==> config.mk <==
export PLATFORM = ihp-sg13g2
export DESIGN_NAME = reg_bank
export DESIGN_NICKNAME = d
export VERILOG_FILES = /design/src/rtl/reg_bank_pkg.sv /design/src/rtl/reg_bank_cell.sv /design/src/rtl/reg_bank.sv
export SDC_FILE = /design/constraint.sdc
export NUM_CORES = 1
export LEC_CHECK = 0
export BUFFER_PORTS_ARGS = -buffer_cell sg13g2_buf_4
export CAP_MARGIN = 25
export CORE_ASPECT_RATIO = 0.7
export CORE_MARGIN = 20
export CORE_UTILIZATION = 35
export CTS_CLUSTER_SIZE = 7
export DETAILED_ROUTE_END_ITERATION = 12
export GPL_ROUTABILITY_DRIVEN = 0
export HOLD_SLACK_MARGIN = 0.1
export PLACE_DENSITY_LB_ADDON = 0.25
export SETUP_SLACK_MARGIN = 0.3
export SLEW_MARGIN = 10
export SYNTH_ARGS = -nofsm -noshare
export SYNTH_HDL_FRONTEND = slang
export SYNTH_SLANG_ARGS = --single-unit
==> constraint.sdc <==
create_clock -name clk -period 3.1 [get_ports clk]
set_clock_uncertainty 0.05 [all_clocks]
set_input_delay 0.155 -clock clk [delete_from_list [all_inputs] [get_ports clk]]
set_output_delay 0.155 -clock clk [all_outputs]
set_load 0.01 [all_outputs]
==> src/rtl/reg_bank_pkg.sv <==
// reg_bank_pkg: shared definitions for the reg_bank register file.
//   reg_op_e  - operation encoding driven on reg_bank.op / reg_cell.op
//   sel_width - width of a register select for a given register count
package reg_bank_pkg;

    typedef enum logic [1:0] {
        OP_HOLD = 2'd0,
        OP_LOAD = 2'd1,
        OP_INC  = 2'd2,
        OP_DEC  = 2'd3
    } reg_op_e;

    // Select width is max(1, clog2(n)) so a two-entry bank still has a 1-bit select.
    function automatic int unsigned sel_width(input int unsigned n);
        return (n <= 2) ? 1 : $clog2(n);
    endfunction

endpackage

==> src/rtl/reg_bank_cell.sv <==
// reg_cell: one register of the bank with load / increment / decrement.
//   clk   - clock, state updates on rising edge
//   reset - synchronous active-low reset, loads RESET_VAL
//   op    - operation for this cell (HOLD when the cell is not targeted)
//   data  - load value for OP_LOAD
//   q     - current register value
//   wrap  - combinational: the current op would wrap (INC from all-ones / DEC from zero)
module reg_cell
    import reg_bank_pkg::*;
#(
    parameter int unsigned      WIDTH     = 8,
    parameter logic [WIDTH-1:0] RESET_VAL = '0
) (
    input  logic             clk,
    input  logic             reset,
    input  reg_op_e          op,
    input  logic [WIDTH-1:0] data,
    output logic [WIDTH-1:0] q,
    output logic             wrap
);

    logic [WIDTH-1:0] q_q;
    logic [WIDTH-1:0] q_d;

    always_comb begin
        q_d  = q_q;
        wrap = 1'b0;
        case (op)
            OP_LOAD: q_d = data;
            OP_INC: begin
                q_d  = q_q + WIDTH'(1);
                wrap = &q_q;
            end
            OP_DEC: begin
                q_d  = q_q - WIDTH'(1);
                wrap = ~|q_q;
            end
            default: q_d = q_q;
        endcase
    end

    always_ff @(posedge clk) begin
        if (!reset) begin
            q_q <= RESET_VAL;
        end else begin
            q_q <= q_d;
        end
    end

    assign q = q_q;

endmodule

==> src/rtl/reg_bank.sv <==
// reg_bank: small register file with one op port and two combinational read ports.
//   clk                  - clock, all state updates on rising edge
//   reset                - synchronous active-low reset (overrides any op that cycle)
//   op / op_sel / op_data - operation, target register and LOAD value
//   rd_sel_a / rd_sel_b  - read selects; out-of-range selects read 0
//   rd_data_a / rd_data_b - read data
//   wrap                 - registered pulse, previous INC/DEC wrapped
//   sel_err              - registered pulse, previous non-HOLD op had op_sel >= NUM_REGS
// Build option: define REG_BANK_BYPASS_EN to forward a same-cycle LOAD to matching
// read ports (write-first); otherwise reads return the pre-update value.
module reg_bank
    import reg_bank_pkg::*;
#(
    parameter int unsigned      WIDTH     = 8,
    parameter int unsigned      NUM_REGS  = 4,
    parameter logic [WIDTH-1:0] RESET_VAL = '0,
    localparam int unsigned     SELW      = sel_width(NUM_REGS)
) (
    input  logic             clk,
    input  logic             reset,
    input  reg_op_e          op,
    input  logic [SELW-1:0]  op_sel,
    input  logic [WIDTH-1:0] op_data,
    input  logic [SELW-1:0]  rd_sel_a,
    input  logic [SELW-1:0]  rd_sel_b,
    output logic [WIDTH-1:0] rd_data_a,
    output logic [WIDTH-1:0] rd_data_b,
    output logic             wrap,
    output logic             sel_err
);

    // Every select code gets a slot; slots past NUM_REGS are tied to zero so
    // out-of-range reads need no separate range check.
    localparam int unsigned NumSlots = 2 ** SELW;

    logic [WIDTH-1:0]    q_arr [NumSlots];
    logic [NUM_REGS-1:0] cell_wrap;
    logic                sel_ok;
    logic                wrap_q, wrap_d;
    logic                sel_err_q, sel_err_d;

    assign sel_ok = 32'(op_sel) < NUM_REGS;

    for (genvar i = 0; i < NumSlots; i++) begin : g_slot
        if (i < NUM_REGS) begin : g_cell
            reg_op_e cell_op;

            // Only the addressed, in-range cell sees the op; the rest hold.
            assign cell_op = (sel_ok && (op_sel == SELW'(i))) ? op : OP_HOLD;

            reg_cell #(
                .WIDTH     (WIDTH),
                .RESET_VAL (RESET_VAL)
            ) u_cell (
                .clk   (clk),
                .reset (reset),
                .op    (cell_op),
                .data  (op_data),
                .q     (q_arr[i]),
                .wrap  (cell_wrap[i])
            );
        end else begin : g_pad
            assign q_arr[i] = '0;
        end
    end

    always_comb begin
        rd_data_a = q_arr[rd_sel_a];
        rd_data_b = q_arr[rd_sel_b];
`ifdef REG_BANK_BYPASS_EN
        if ((op == OP_LOAD) && sel_ok) begin
            if (rd_sel_a == op_sel) rd_data_a = op_data;
            if (rd_sel_b == op_sel) rd_data_b = op_data;
        end
`endif
    end

    always_comb begin
        wrap_d    = |cell_wrap;
        sel_err_d = (op != OP_HOLD) && !sel_ok;
    end

    always_ff @(posedge clk) begin
        if (!reset) begin
            wrap_q    <= 1'b0;
            sel_err_q <= 1'b0;
        end else begin
            wrap_q    <= wrap_d;
            sel_err_q <= sel_err_d;
        end
    end

    assign wrap    = wrap_q;
    assign sel_err = sel_err_q;

endmodule

==> ihp-sg13g2_excerpts/config.mk <==
# Some lines of ihp-sg13g2/config.mk
# A value set with ?= is a default, which the design's own settings replace.
export DONT_USE_CELLS += \
sg13g2_lgcp_1 \
sg13g2_sighold \
sg13g2_slgcp_1 \
sg13g2_dfrbp_2
export MIN_ROUTING_LAYER    ?= Metal2
export MAX_ROUTING_LAYER    ?= Metal5
==> ihp-sg13g2_excerpts/tech.lef <==
# Some lines of ihp-sg13g2/lef/sg13g2_tech.lef
LAYER Metal2
  TYPE ROUTING ;
  DIRECTION VERTICAL ;
  PITCH 0.48 ;
  WIDTH 0.20 ;
END Metal2
LAYER Metal3
  TYPE ROUTING ;
  DIRECTION HORIZONTAL ;
  PITCH 0.42 ;
  WIDTH 0.20 ;
END Metal3
LAYER Metal4
  TYPE ROUTING ;
  DIRECTION VERTICAL ;
  PITCH 0.48 ;
  WIDTH 0.20 ;
END Metal4
LAYER Metal5
  TYPE ROUTING ;
  DIRECTION HORIZONTAL ;
  PITCH 0.42 ;
  WIDTH 0.20 ;
END Metal5
# Some lines of ihp-sg13g2/lef/sg13g2_stdcell.lef
SITE CoreSite
  CLASS CORE ;
  SIZE 0.48 BY 3.78 ;
END CoreSite
==> ihp-sg13g2_excerpts/setRC.tcl <==
# Some lines of ihp-sg13g2/setRC.tcl
# Resistance in kohm and capacitance in pF, per um of wire. Final timing uses extracted values instead.
set_layer_rc -layer Metal2 -resistance 2.53519E-03 -capacitance 1.69121E-04
set_layer_rc -layer Metal3 -resistance 1.54329E-03 -capacitance 1.82832E-04
set_layer_rc -layer Metal4 -resistance 6.31424E-04 -capacitance 1.66454E-04
set_layer_rc -layer Metal5 -resistance 6.84051E-04 -capacitance 8.57431E-05
set_wire_rc -signal -resistance 2.07259E-03 -capacitance 1.73072E-04
set_wire_rc -clock -resistance 2.48603E-03 -capacitance 1.44812E-04
==> ihp-sg13g2_excerpts/cells.lib <==
/* Parts of the Liberty data used for synthesis and timing (excerpt, values as in the source).
   Cells: for some kinds of gate, the type with the most total area after synthesis of the first
   run. Some cells of the worst setup path after synthesis of the first run are included. Some of
   that path's arcs have their delay table, in full. Where several tables fit an arc's edges, the
   slowest sets its delay; tables that set no delay on this path are left out. Further tables are
   examples, with their first few index points only. Other cells, attributes and tables are omitted.
   */
/* ihp-sg13g2/lib/sg13g2_stdcell_typ_1p20V_25C.lib */
library (sg13g2_stdcell_typ_1p20V_25C) {
  delay_model : table_lookup;
  capacitive_load_unit (1,pf);
  leakage_power_unit : "1pW";
  time_unit : "1ns";
  voltage_unit : "1V";
  input_threshold_pct_fall : 50;
  input_threshold_pct_rise : 50;
  nom_temperature : 25;
  nom_voltage : 1.2;
  output_threshold_pct_fall : 50;
  output_threshold_pct_rise : 50;
  slew_lower_threshold_pct_fall : 20;
  slew_lower_threshold_pct_rise : 20;
  slew_upper_threshold_pct_fall : 80;
  slew_upper_threshold_pct_rise : 80;
  operating_conditions (sg13g2_stdcell_typ_1p20V_25C) {
    process : 1;
    temperature : 25;
    voltage : 1.2;
  }
  power_lut_template (POWER_7x7ds1) {
    variable_1 : input_transition_time;
    variable_2 : total_output_net_capacitance;
  }
  lu_table_template (TIMING_DELAY_7x7ds1) {
    variable_1 : input_net_transition;
    variable_2 : total_output_net_capacitance;
  }
  power_lut_template (passive_POWER_7x1ds1) {
    variable_1 : input_transition_time;
  }
  cell (sg13g2_buf_1) {
    area : 7.2576;
    cell_leakage_power : 110.317;
    pin (X) {
      direction : "output";
      function : "A";
      max_capacitance : 0.3;
      timing () {
        related_pin : "A";
        timing_sense : positive_unate;
        timing_type : combinational;
        cell_rise (TIMING_DELAY_7x7ds1) {
          index_1 ("0.0186, 0.0966, 0.174, 0.3294, 0.6408, 1.263, 2.5074");
          index_2 ("0.001, 0.0234, 0.039, 0.0648, 0.108, 0.18, 0.3");
          values ( \
            "0.0497009, 0.115315, 0.158891, 0.230819, 0.350969, 0.551218, 0.884669", \
            "0.0829743, 0.149228, 0.192875, 0.26469, 0.385024, 0.585176, 0.91895", \
            "0.103788, 0.170779, 0.214343, 0.286279, 0.406452, 0.606907, 0.940268", \
            "0.132908, 0.202704, 0.246186, 0.317797, 0.437829, 0.63809, 0.971759", \
            "0.172056, 0.249008, 0.292117, 0.363637, 0.483223, 0.683356, 1.01661", \
            "0.224761, 0.315172, 0.358203, 0.429152, 0.5489, 0.747993, 1.08054", \
            "0.295565, 0.406667, 0.45348, 0.525325, 0.64542, 0.845755, 1.1786" \
          );
        }
      }
    }
    pin (A) {
      direction : "input";
      capacitance : 0.00226339;
      rise_capacitance : 0.00229273;
      fall_capacitance : 0.00223405;
    }
  }
  cell (sg13g2_dfrbpq_1) {
    area : 48.9888;
    cell_leakage_power : 510.516;
    pin (Q) {
      direction : "output";
      function : "IQ";
      max_capacitance : 0.3;
      timing () {
        related_pin : "CLK";
        timing_sense : non_unate;
        timing_type : rising_edge;
        cell_rise (TIMING_DELAY_7x7ds1) {
          index_1 ("0.0186, 0.0966, 0.174, 0.3294, 0.6408, 1.263, 2.5074");
          index_2 ("0.001, 0.0234, 0.039, 0.0648, 0.108, 0.18, 0.3");
          values ( \
            "0.156312, 0.221556, 0.264872, 0.336742, 0.456284, 0.655461, 0.98727", \
            "0.193883, 0.259702, 0.303134, 0.374646, 0.494267, 0.693571, 1.02603", \
            "0.219552, 0.28525, 0.328671, 0.400172, 0.519756, 0.718981, 1.05283", \
            "0.258003, 0.323679, 0.367198, 0.438686, 0.558207, 0.75734, 1.0894", \
            "0.313349, 0.378983, 0.422406, 0.494019, 0.613563, 0.812697, 1.14462", \
            "0.389671, 0.455303, 0.498808, 0.570266, 0.689911, 0.889149, 1.22102", \
            "0.492522, 0.55849, 0.601935, 0.673454, 0.793027, 0.992345, 1.32417" \
          );
        }
      }
    }
    pin (CLK) {
      direction : "input";
      capacitance : 0.00276968;
      rise_capacitance : 0.00296935;
      fall_capacitance : 0.00253673;
      internal_power () {
        rise_power (passive_POWER_7x1ds1) {
          index_1 ("0.0186, 0.0966");
          values ( \
            "0.0110468, 0.0106605" \
          );
        }
      }
    }
    pin (D) {
      direction : "input";
      capacitance : 0.00141962;
      rise_capacitance : 0.00140953;
      fall_capacitance : 0.00142972;
    }
    pin (RESET_B) {
      direction : "input";
      capacitance : 0.00508666;
      rise_capacitance : 0.00509659;
      fall_capacitance : 0.00507838;
    }
    ff (IQ,IQN) {
      clear : "RESET_B'";
      clocked_on : "CLK";
      next_state : "D";
    }
  }
  cell (sg13g2_mux2_1) {
    area : 18.144;
    pin (X) {
      direction : "output";
      function : "(!S*A0)+(S*A1)";
      max_capacitance : 0.3;
      timing () {
        related_pin : "S";
        timing_sense : negative_unate;
        timing_type : combinational;
        when : "(A0 * !A1)";
        cell_fall (TIMING_DELAY_7x7ds1) {
          index_1 ("0.0186, 0.0966, 0.174, 0.3294, 0.6408, 1.263, 2.5074");
          index_2 ("0.001, 0.0234, 0.039, 0.0648, 0.108, 0.18, 0.3");
          values ( \
            "0.138607, 0.204684, 0.240811, 0.299048, 0.395457, 0.555442, 0.821987", \
            "0.171992, 0.237997, 0.274246, 0.332492, 0.428918, 0.58914, 0.855724", \
            "0.193266, 0.259153, 0.295551, 0.353757, 0.450214, 0.610351, 0.876965", \
            "0.223782, 0.289763, 0.326061, 0.384371, 0.480781, 0.640974, 0.90745", \
            "0.268417, 0.334422, 0.370815, 0.429111, 0.525507, 0.685743, 0.952196", \
            "0.330238, 0.396961, 0.433315, 0.491585, 0.588106, 0.748273, 1.01484", \
            "0.412935, 0.481315, 0.517845, 0.576458, 0.672935, 0.833431, 1.0999" \
          );
        }
      }
    }
    pin (A0) {
      direction : "input";
      capacitance : 0.00278055;
      rise_capacitance : 0.00282301;
      fall_capacitance : 0.00273808;
    }
    pin (A1) {
      direction : "input";
      capacitance : 0.00288461;
      rise_capacitance : 0.0029269;
      fall_capacitance : 0.00284232;
    }
    pin (S) {
      direction : "input";
      capacitance : 0.00505031;
      rise_capacitance : 0.00509659;
      fall_capacitance : 0.00500403;
    }
  }
  cell (sg13g2_mux4_1) {
    area : 38.1024;
    cell_leakage_power : 464.975;
    pin (X) {
      direction : "output";
      function : "(A0*(!S0*!S1))+(A1*(S0*!S1))+(A2*(!S0*S1))+(A3*(S0*S1))";
      max_capacitance : 0.3;
      internal_power () {
        related_pin : "S1";
        rise_power (POWER_7x7ds1) {
          index_1 ("0.0186, 0.0966");
          index_2 ("0.001, 0.0234, 0.039");
          values ( \
            "0.00743647, 0.00773567, 0.00778137", \
            "0.00772987, 0.00809227, 0.00811607" \
          );
        }
      }
    }
    pin (A0) {
      direction : "input";
      capacitance : 0.0027824;
      rise_capacitance : 0.00282588;
      fall_capacitance : 0.00273892;
    }
    pin (A1) {
      direction : "input";
      capacitance : 0.00275974;
      rise_capacitance : 0.00280055;
      fall_capacitance : 0.00271894;
    }
    pin (A2) {
      direction : "input";
      capacitance : 0.00278105;
      rise_capacitance : 0.0028228;
      fall_capacitance : 0.0027393;
    }
    pin (A3) {
      direction : "input";
      capacitance : 0.00284281;
      rise_capacitance : 0.00288339;
      fall_capacitance : 0.00280222;
    }
    pin (S0) {
      direction : "input";
      capacitance : 0.00824878;
      rise_capacitance : 0.00983066;
      fall_capacitance : 0.0066669;
    }
    pin (S1) {
      direction : "input";
      capacitance : 0.00501805;
      rise_capacitance : 0.0050733;
      fall_capacitance : 0.0049628;
    }
  }
  cell (sg13g2_nor2_1) {
    area : 7.2576;
    cell_leakage_power : 82.9235;
    pin (Y) {
      direction : "output";
      function : "!(A+B)";
      max_capacitance : 0.3;
    }
    pin (A) {
      direction : "input";
      capacitance : 0.00304068;
      rise_capacitance : 0.00301218;
      fall_capacitance : 0.00306918;
    }
    pin (B) {
      direction : "input";
      capacitance : 0.00291906;
      rise_capacitance : 0.00299277;
      fall_capacitance : 0.00284534;
    }
  }
  cell (sg13g2_o21ai_1) {
    area : 9.072;
    cell_leakage_power : 126.64;
    pin (Y) {
      direction : "output";
      function : "!((A1+A2)*B1)";
      max_capacitance : 0.3;
    }
    pin (A1) {
      direction : "input";
      capacitance : 0.00337155;
      rise_capacitance : 0.00346418;
      fall_capacitance : 0.00327892;
    }
    pin (A2) {
      direction : "input";
      capacitance : 0.0033406;
      rise_capacitance : 0.00352754;
      fall_capacitance : 0.00315366;
    }
    pin (B1) {
      direction : "input";
      capacitance : 0.00320963;
      rise_capacitance : 0.00329962;
      fall_capacitance : 0.00311964;
    }
  }
}
* The excerpt's cells in the synthesized netlist of the first run
** Instances and area
- dfrbpq_1 :: count 33, area 1616.6 sq um
- mux4_1 :: count 16, area 609.6 sq um
- o21ai_1 :: count 47, area 426.4 sq um
- buf_1 :: count 48, area 348.4 sq um
- nor2_1 :: count 41, area 297.6 sq um
- mux2_1 :: count 5, area 90.7 sq um
- types not in the excerpt (32) :: count 269, area 2851.8 sq um
- total :: count 459, area 6241.1 sq um

* Cell delays on the worst setup path before layout of the first run
OpenSTA, ideal clock, no wires.
** Start of the path
- Path type :: register -> register
- Launch clock arrival :: 0.0000 ns
** Arc by arc
- dfrbpq_1 :: arc CLK->Q, transitions rise->rise, input slew 0.0000 ns, load capacitance 0.0023 pF, arc delay 0.1511 ns, output arrival 0.1511 ns
- buf_1 :: arc A->X, transitions rise->rise, input slew 0.0221 ns, load capacitance 0.0318 pF, arc delay 0.1403 ns, output arrival 0.2914 ns
- and3_1 :: arc A->X, transitions rise->rise, input slew 0.1375 ns, load capacitance 0.0088 pF, arc delay 0.1606 ns, output arrival 0.4520 ns
- and4_1 :: arc D->X, transitions rise->rise, input slew 0.0565 ns, load capacitance 0.0084 pF, arc delay 0.1808 ns, output arrival 0.6328 ns
- a21o_1 :: arc A2->X, transitions rise->rise, input slew 0.0609 ns, load capacitance 0.0102 pF, arc delay 0.1318 ns, output arrival 0.7646 ns
- mux2_1 :: arc S->X, transitions rise->fall, input slew 0.0562 ns, load capacitance 0.0030 pF, arc delay 0.1606 ns, output arrival 0.9252 ns
- nor4_1 :: arc B->Y, transitions fall->rise, input slew 0.0358 ns, load capacitance 0.0014 pF, arc delay 0.1214 ns, output arrival 1.0466 ns
** At the end point
- Arrival :: 1.0466 ns
- Data required time :: 2.9115 ns
- Slack :: 1.8649 ns

==> flow_metrics.env, run 1 <==
export IMPL_status="completed"
export IMPL_power_mw=1.24
export IMPL_leakage_nw=650
export IMPL_maxSlewViolCount=0
export IMPL_cts_setup_buffers=0
export IMPL_dieHeight_um=152
export IMPL_cts_resized=0
export IMPL_fin_ws_ps=1420
export IMPL_holdPathStages=2
export IMPL_synth_seq_area_share=0.259
export IMPL_globalRouteTotalUtil=0.0712
export IMPL_fanout_violations=0
export IMPL_core_area_mm2=0.0169
export IMPL_relSlewSlack=0.796
export IMPL_path_max_fanout=8
export IMPL_crit_chain="buf_4, buf_1, buf_1, buf_1, nand4_1, or4_1, mux2_1, xor2_1, a221oi_1"
export IMPL_synth_top_cell_by_area="dfrbpq_1"
export IMPL_vias=3528
export IMPL_io_pins=36
export IMPL_first_iter_violations=195
export IMPL_antenna_found_initial=0
export IMPL_cp_num_buf_inv=4
export IMPL_multiInputGateArea_mm2=0.00388
export IMPL_tightest_slew_ps=511
export IMPL_setup_violations=0
export IMPL_area_delta_synth_final_pct=9.94
export IMPL_final_hold_viol_count=0
export IMPL_syn_area_mm2=0.00624
export IMPL_ys_types=38
export IMPL_portBuffers=34
export IMPL_crit_path_end_kind="register"
export IMPL_cts_path_max_buffers=2
export IMPL_die_area_mm2=0.0303
export IMPL_synth_area_leaders="dfrbpq_1 26%, mux4_1 9.8%, o21ai_1 6.8%"
export IMPL_reg2regPathDepth=6
export IMPL_n_antenna_cell=0
export IMPL_fmax_ghz=0.595
export IMPL_cts_max_level=3
export IMPL_grt_pass1_wl_mm=24.3
export IMPL_grt_max_degree=9
export IMPL_final_cell_mix="47 x o21ai_1, 41 x nor2_1, 36 x buf_1"
export IMPL_cap_violations=0
export IMPL_start_util=0.370
export IMPL_clockPowerShare=0.287
export IMPL_switching_share=0.243
export IMPL_hpwlAfterDp_mm=13.0
export IMPL_vdd_drop_max_uv=2730
export IMPL_p_int_mw=0.941
export IMPL_path_class="input port to register"
export IMPL_ys_ff_latch=33
export IMPL_critPathRequiredTime_ps=3090
export IMPL_wl_per_cell_um=31.5
export IMPL_post_route_period_util=0.542
export IMPL_nets=524
export IMPL_crit_slowest_cell="or4_1"
export IMPL_crit_family="buffers and inverters"
export IMPL_comb_power_share=0.193
export IMPL_synth_ff_type="dfrbpq_1"
export IMPL_routed_wl_mm=16.1
export IMPL_rr_startpoint="g_slot[1].g_cell.u_cell.q[4]$_SDFFE_PN0P_"
export IMPL_cts_sinks=33
export IMPL_min_from="reset"
export IMPL_rows=28
export IMPL_hp_class="input port to register"
export IMPL_antenna_left=0
export IMPL_final_common_cell="o21ai_1"
export IMPL_cts_tree="done"
export IMPL_power_sequential_fraction=0.519
export IMPL_overflow=0
export IMPL_synth_cells=459
export IMPL_switching_power_mw=0.303
export IMPL_regToRegSetupSlack_ps=1690
export IMPL_min_to="g_slot[3].g_cell.u_cell.q[3]$_SDFFE_PN0P_"
export IMPL_cts_hold_fix_buffers=0
export IMPL_drt_vias_per_instance=6.90
export IMPL_yosys_area_top_type_share=0.259
export IMPL_wl_metal3_mm=8.57
export IMPL_cp_data_arrival_time_ps=1670
export IMPL_insertion_delay_ps=180
export IMPL_cts_buffers_inserted=9
export IMPL_drcViolationCount=0
export IMPL_wl_metal2_mm=6.53
export IMPL_fill_cells=1101
export IMPL_die_w_um=200
export IMPL_cpMostUsedCell="buf_1"
export IMPL_max_stage_delay_ps=300
export IMPL_pre_cts_ws_ps=1280
export IMPL_yosysWarnings=1
export IMPL_power_per_cell_area_mw_per_mm2=181
export IMPL_grt_setup_unrepaired="false"
export IMPL_clkTransAtPathRegs_ps=30
export IMPL_place_inst=495
export IMPL_cp_start_kind="input port"
export IMPL_drt_pass1_iterations=4
export IMPL_final_seq_area_mm2=0.00162
export IMPL_fin_cells=511
export IMPL_taps=0
export IMPL_drive_gt1_frac=0.0998
export IMPL_r2r_end="g_slot[1].g_cell.u_cell.q[7]$_SDFFE_PN0P_"
export IMPL_finalCriticalPeriod_ps=1680
export IMPL_fin_setup_tns_ps=0
export IMPL_wl_metal4_um=756
export IMPL_clockRootBuffer="buf_8"
export IMPL_grt_pass1_vias=3536
export IMPL_avgSynthCellArea_um2=13.6
[cell families after synthesis]
| family | synth area share |
|---|---|
| AO/OA/AOI/OAI | 0.176 |
| XOR/XNOR | 0.0140 |
| multiplexers | 0.112 |
| other | 0.00233 |
| flip-flops | 0.259 |
| buffers and inverters | 0.117 |
| AND/OR/NAND/NOR | 0.319 |
[registers in the layout, indices dropped and copies added, names as in the netlist]
register / flops
g_slot.g_cell.u_cell.q: 32
wrap: 1
[synthesized netlist by cell type (11+ instances only)]
master / n
mux4_1: 16
nor2_1: 41
buf_1: 48
a22oi_1: 11
nor3_1: 17
nand2_1: 23
o21ai_1: 47
dfrbpq_1: 33
inv_1: 20
a21oi_1: 27
a221oi_1: 17
buf_2: 11
or4_1: 13
nand3_1: 22
[per-layer routing]
metal   GRT usage  vias to the layer above  share of wire
Metal4    0.00187                        6          0.047
Metal5    0.00290                        -          0.014
Metal1          -                     1761              -
Metal2      0.143                     1633           0.41
Metal3      0.137                      128           0.53
[power groups by stage]
stage	clock network [mW]	registers, mW	logic [mW]
2_1_floorplan	0	0.623	0.188
3_3_place_gp	0	0.650	0.234
3_5_place_dp	0	0.650	0.236
4_1_cts	0.362	0.646	0.237
5_1_grt	0.384	0.650	0.259
6_report	0.358	0.646	0.241
[layout make-up]
type | instances | area share
Tie cell | 34 | 0.0360
Clock buffer | 9 | 0.0309
Timing Repair Buffer | 70 | 0.110
Multi-Input combinational cell | 337 | 0.565
Inverter | 21 | 0.0169
Clock inverter | 7 | 0.00555
Sequential cell | 33 | 0.236
[per-stage QoR]
stage	instance area, µm²	util	hold slack [ps]
floorplan	6470	-	250
global placement	6610	0.392	279
detailed placement	6610	0.392	287
CTS	6860	0.407	113
global route	6860	0.407	118
finish	6860	0.407	126
[how the worst max path moves through the flow]
stage / start / end / slack, ps / cells after the start
3_5_place_dp: op[0] / g_slot[3].g_cell.u_cell.q[6]$_SDFFE_PN0P_ / 1280 / 9
6_report: op[0] / g_slot[3].g_cell.u_cell.q[6]$_SDFFE_PN0P_ / 1420 / 9
5_1_grt: op[0] / g_slot[3].g_cell.u_cell.q[6]$_SDFFE_PN0P_ / 1310 / 9
4_1_cts: op[0] / g_slot[3].g_cell.u_cell.q[6]$_SDFFE_PN0P_ / 1470 / 9
3_3_place_gp: op[0] / g_slot[3].g_cell.u_cell.q[6]$_SDFFE_PN0P_ / 1350 / 9
2_1_floorplan: g_slot[1].g_cell.u_cell.q[2]$_SDFFE_PN0P_ / g_slot[1].g_cell.u_cell.q[7]$_SDFFE_PN0P_ / 1860 / 6
Note: power is estimated with default switching activity, not from simulation.
==> run 2: changes to the inputs <==
- clock period: 3.1 -> 1.3 ns (I/O delays scaled with it)
==> run 2 against run 1 <==
Against the previous run: power increased to 2.6 times the previous value; setup slack got worse by 1400 ps; clock power increased by 140%; routed wire length increased by 15%; sequential cell count unchanged; via count increased by 12%; cell area increased by 20%; register-to-register slack got worse by 1700 ps.
==> flow_metrics.env, run 2 (synthesis results as in run 1) <==
export IMPL_vdd_drop_max_uv=4920
export IMPL_first_iter_violations=370
export IMPL_grt_setup_unrepaired="true"
export IMPL_grt_max_degree=9
export IMPL_cts_tree="done"
export IMPL_pre_cts_ws_ps=6.70
export IMPL_holdWs_ps=119
export IMPL_globalRouteTotalUtil=0.0793
export IMPL_r2r_end="g_slot[3].g_cell.u_cell.q[5]$_SDFFE_PN0P_"
export IMPL_die_w_um=200
export IMPL_antenna_found_initial=0
export IMPL_tightest_slew_ps=360
export IMPL_fin_ws_ps=34.7
export IMPL_cts_path_max_buffers=2
export IMPL_cap_violations=0
export IMPL_grt_pass1_wl_mm=27.0
export IMPL_largest_reg_flops=32
export IMPL_reg2regPathDepth=8
export IMPL_critPathRequiredTime_ps=1290
export IMPL_drt_pass1_iterations=4
export IMPL_antenna_left=0
export IMPL_clkTransAtPathRegs_ps=30
export IMPL_portBuffers=34
export IMPL_cts_buffers_inserted=9
export IMPL_hp_class="input port to register"
export IMPL_cts_max_level=3
export IMPL_drive_gt1_frac=0.265
export IMPL_area_delta_synth_final_pct=31.4
export IMPL_dieHeight_um=152
export IMPL_start_util=0.370
export IMPL_hpwlAfterDp_mm=13.8
export IMPL_finalCriticalPeriod_ps=1270
export IMPL_cp_endpoint="g_slot[3].g_cell.u_cell.q[5]$_SDFFE_PN0P_"
export IMPL_power_mw=3.18
export IMPL_cp_startpoint="g_slot[3].g_cell.u_cell.q[1]$_SDFFE_PN0P_"
export IMPL_cp_data_arrival_time_ps=1260
export IMPL_n_antenna_cell=0
export IMPL_die_area_mm2=0.0303
export IMPL_drcViolationCount=0
export IMPL_cts_sinks=33
export IMPL_finish_utilization=0.486
export IMPL_fmax_ghz=0.790
export IMPL_final_common_cell="buf_1"
export IMPL_io_pins=36
export IMPL_insertion_delay_ps=180
export IMPL_fin_cells=611
export IMPL_fanout_violations=0
export IMPL_taps=0
export IMPL_path_class="register to register"
export IMPL_relSlewSlack=0.856
export IMPL_rr_startpoint="g_slot[3].g_cell.u_cell.q[1]$_SDFFE_PN0P_"
export IMPL_power_per_cell_area_mw_per_mm2=387
export IMPL_vias=3940
export IMPL_regToRegSetupSlack_ps=30
export IMPL_leakage_nw=589
export IMPL_path_max_fanout=3
export IMPL_cp_start_kind="register"
export IMPL_post_route_period_util=0.973
export IMPL_place_inst=534
export IMPL_final_cell_mix="73 x buf_1, 47 x o21ai_1, 40 x buf_2"
export IMPL_routed_wl_mm=18.5
export IMPL_grt_pass1_vias=3832
export IMPL_setup_violations=0
export IMPL_overflow=0
export IMPL_wl_per_cell_um=30.3
export IMPL_status="completed"
export IMPL_drt_vias_per_instance=6.45
export IMPL_core_area_mm2=0.0169
export IMPL_maxSlewViolCount=0
export IMPL_clockRootBuffer="buf_8"
export IMPL_final_hold_viol_count=0
export IMPL_rows=28
export IMPL_nets=624
export IMPL_crit_path_end_kind="register"
[run 2: cell count changes in the layout (fill, tap and decap cells not counted), sizes merged]
cell / previous run / this run
buf: 79 / 177
dlygate4sd3: 0 / 2
[run 2: worst min path at each step]
stage                     from                                        end  slack, ps  cells after the start
global placement         reset  g_slot[3].g_cell.u_cell.q[3]$_SDFFE_PN0P_        210                      2
finish              op_data[6]  g_slot[3].g_cell.u_cell.q[6]$_SDFFE_PN0P_        120                      3
CTS                 op_data[6]  g_slot[3].g_cell.u_cell.q[6]$_SDFFE_PN0P_        120                      3
global route        op_data[6]  g_slot[3].g_cell.u_cell.q[6]$_SDFFE_PN0P_        140                      3
floorplan           op_data[6]  g_slot[3].g_cell.u_cell.q[6]$_SDFFE_PN0P_        180                      2
detailed placement       reset  g_slot[3].g_cell.u_cell.q[3]$_SDFFE_PN0P_        210                      2
[run 2: through the flow]
stage	setup TNS [ps]	area, µm²
global route	-18.4	8200
detailed placement	0	6940
global placement	0	6940
CTS	0	7810
floorplan	0	6600
finish	0	8200
[run 2: area by class of cell]
| class | instances | area [µm²] |
|---|---|---|
| Fill cell | 1030 | 8670 |
| Multi-Input combinational cell | 337 | 4040 |
| Timing Repair Buffer | 170 | 1890 |
| Sequential cell | 33 | 1650 |
| Tie cell | 34 | 247 |
| Clock buffer | 9 | 212 |
| Inverter | 21 | 116 |
| Clock inverter | 7 | 38.1 |
[run 2: report_power, final]
group / internal, mW / switching, mW / total (mW)
clock: 0.524 / 0.342 / 0.867
sequential: 1.47 / 0.0700 / 1.54
combinational: 0.384 / 0.382 / 0.766
[run 2: timing repair]
item,in CTS,in global routing
endpoints found under the setup margin,37,45
resized for setup,59,52
pin swaps,38,46
endpoints found under the hold margin,5,0
setup buffers,38,21
hold buffers,2,0
[run 2: per-layer routing]
metal	wire, µm	part of all wire	vias up	global-route usage
Metal5	0	0	-	0
Metal4	986	0.053	0	0.000144
Metal3	9440	0.51	172	0.152
Metal2	8100	0.44	1803	0.166
Metal1	-	-	1965	-
[run 2: critical path: stages, from the launching register on]
cell	delay (ps)
dfrbpq_2	190
buf_1	70
and3_1	130
nand4_1	230
buf_2	160
buf_1	80
nand3_1	50
a21oi_1	90
nor3_2	90
==> run 3: changes to the inputs <==
- CORE_UTILIZATION: 35 -> 60
- clock period: 1.3 -> 1.2 ns (I/O delays scaled with it)
==> run 3 against run 2 <==
Against the previous run: sequential cell count unchanged; critical path depth down 2; clock-buffer cell count unchanged; non-clock buffer count up 34; highest routed layer is now Metal5; global-route usage up 5.3 points; power up 7.7%; hold slack better by 22 ps; cell count up 5.6%; cell area up 8.4%; combinational power up 45%; the run now ends with setup timing unresolved; first-iteration DRC count rose to 2.6 times the previous value; critical endpoint is now g_slot[1].g_cell.u_cell.q[6]$_SDFFE_PN0P_.
==> flow_metrics.env, run 3 (synthesis results as in run 1) <==
export IMPL_first_iter_violations=955
export IMPL_die_area_mm2=0.0203
export IMPL_overflow=0
export IMPL_wl_per_cell_um=39.0
export IMPL_clockPowerShare=0.186
export IMPL_grt_pass1_vias=4335
export IMPL_drcViolationCount=0
export IMPL_switching_power_mw=0.976
export IMPL_drt_vias_per_instance=8.25
export IMPL_cts_max_level=3
export IMPL_finish_utilization=0.922
export IMPL_largest_reg_flops=32
export IMPL_antenna_left=0
export IMPL_die_w_um=162
export IMPL_routed_wl_mm=25.2
export IMPL_power_sequential_fraction=0.490
export IMPL_cp_data_arrival_time_ps=1330
export IMPL_wl_metal2_mm=8.98
export IMPL_maxSlewViolCount=0
export IMPL_cp_start_kind="register"
export IMPL_core_area_mm2=0.00964
export IMPL_finalCriticalPeriod_ps=1310
export IMPL_reg2regPathDepth=6
export IMPL_grt_setup_unrepaired="true"
export IMPL_hp_class="input port to register"
export IMPL_holdPathStages=3
export IMPL_r2r_end="g_slot[1].g_cell.u_cell.q[6]$_SDFFE_PN0P_"
export IMPL_final_common_cell="buf_1"
export IMPL_tightest_slew_ps=323
export IMPL_rr_startpoint="g_slot[1].g_cell.u_cell.q[0]$_SDFFE_PN0P_"
export IMPL_rows=21
export IMPL_comb_power_share=0.325
export IMPL_final_hold_viol_count=0
export IMPL_cts_buffers_inserted=9
export IMPL_area_delta_synth_final_pct=42.4
export IMPL_regToRegSetupSlack_ps=-110
export IMPL_fmax_ghz=0.763
export IMPL_start_util=0.647
export IMPL_cap_violations=0
export IMPL_final_cell_mix="84 x buf_1, 47 x o21ai_1, 47 x buf_2"
export IMPL_holdWs_ps=141
export IMPL_portBuffers=34
export IMPL_min_from="op_data[6]"
export IMPL_path_max_fanout=5
export IMPL_vdd_drop_max_uv=6710
export IMPL_hpwlAfterDp_mm=13.3
export IMPL_dieHeight_um=125
export IMPL_path_class="register to register"
export IMPL_fin_cells=645
export IMPL_drt_pass1_iterations=5
export IMPL_grt_max_degree=9
export IMPL_setup_violations=10
export IMPL_wl_metal3_mm=9.73
export IMPL_vias=5319
export IMPL_cts_tree="done"
export IMPL_insertion_delay_ps=240
export IMPL_io_pins=36
export IMPL_place_inst=554
export IMPL_relSlewSlack=0.871
export IMPL_power_per_cell_area_mw_per_mm2=385
export IMPL_cts_sinks=33
export IMPL_fanout_violations=0
export IMPL_status="finished with violations"
export IMPL_cts_path_max_buffers=2
export IMPL_wl_metal4_mm=5.72
export IMPL_globalRouteTotalUtil=0.132
export IMPL_taps=0
export IMPL_switching_share=0.285
export IMPL_critPathRequiredTime_ps=1220
export IMPL_post_route_period_util=1.09
export IMPL_power_mw=3.42
export IMPL_crit_path_end_kind="register"
export IMPL_n_antenna_cell=0
export IMPL_highest_layer="Metal5"
export IMPL_clkTransAtPathRegs_ps=40
export IMPL_fin_ws_ps=-110
export IMPL_leakage_nw=154
export IMPL_violations="setup timing"
export IMPL_clockRootBuffer="buf_4"
export IMPL_drive_gt1_frac=0.315
export IMPL_antenna_found_initial=0
export IMPL_nets=658
export IMPL_min_to="g_slot[3].g_cell.u_cell.q[6]$_SDFFE_PN0P_"
export IMPL_grt_pass1_wl_mm=30.4
export IMPL_p_int_mw=2.44
[run 3: critical path, stage by stage (launching register included)]
cell	delay, ps
dfrbpq_2	230
buf_8	100
nor3_2	120
nand4_1	230
o21ai_1	140
a21oi_2	100
o21ai_1	170
[run 3: metrics by stage]
stage	cell area, µm²	setup TNS [ps]	setup WS, ps
detailed placement	7150	-106	-55.0
floorplan	6760	0	32.8
finish	8890	-504	-110
global placement	7150	-16.8	-16.8
global route	8890	-659	-87.6
CTS	8330	-0.0979	-0.0979
[run 3: how the worst max path moves through the flow]
stage                                                          from                                         to  cells past startpoint
after detailed placement  g_slot[1].g_cell.u_cell.q[3]$_SDFFE_PN0P_  g_slot[1].g_cell.u_cell.q[7]$_SDFFE_PN0P_                      5
after global routing      g_slot[2].g_cell.u_cell.q[2]$_SDFFE_PN0P_  g_slot[2].g_cell.u_cell.q[7]$_SDFFE_PN0P_                      5
final                     g_slot[1].g_cell.u_cell.q[0]$_SDFFE_PN0P_  g_slot[1].g_cell.u_cell.q[6]$_SDFFE_PN0P_                      6
after CTS                 g_slot[3].g_cell.u_cell.q[2]$_SDFFE_PN0P_  g_slot[3].g_cell.u_cell.q[6]$_SDFFE_PN0P_                      5
after floorplan           g_slot[3].g_cell.u_cell.q[1]$_SDFFE_PN0P_  g_slot[3].g_cell.u_cell.q[6]$_SDFFE_PN0P_                      7
after global placement    g_slot[1].g_cell.u_cell.q[3]$_SDFFE_PN0P_  g_slot[1].g_cell.u_cell.q[7]$_SDFFE_PN0P_                      5
[run 3: cell type report]
type,instances,area (µm²)
fill,214,753
inverter,21,122
tie,34,247
clock buffer,9,131
multi-input combinational,337,4110
clock inverter,7,38.1
timing repair buffer,204,2570
sequential,33,1670
[run 3: power by group through the flow]
stage | Combinational, mW | Clock (mW) | Sequential (mW)
after global placement | 0.669 | 0 | 1.65
after CTS | 0.892 | 0.619 | 1.66
after floorplan | 0.537 | 0 | 1.61
after global routing | 1.13 | 0.678 | 1.67
final | 1.11 | 0.636 | 1.67
after detailed placement | 0.691 | 0 | 1.66
[run 3: timing repair]
item                                   CTS  global route
endpoints found under the hold margin   10             0
resized for setup                      112            62
gates cloned                             0             0
hold buffers                             3             0
setup buffers                           38            34
setup endpoints to repair               44            49
pin swaps                               38            55
[run 3: per-layer routing]
| layer | vias up | global-route usage |
|---|---|---|
| Metal5 | - | 0.00331 |
| Metal4 | 137 | 0.0349 |
| Metal3 | 835 | 0.202 |
| Metal2 | 2321 | 0.306 |
| Metal1 | 2026 | - |
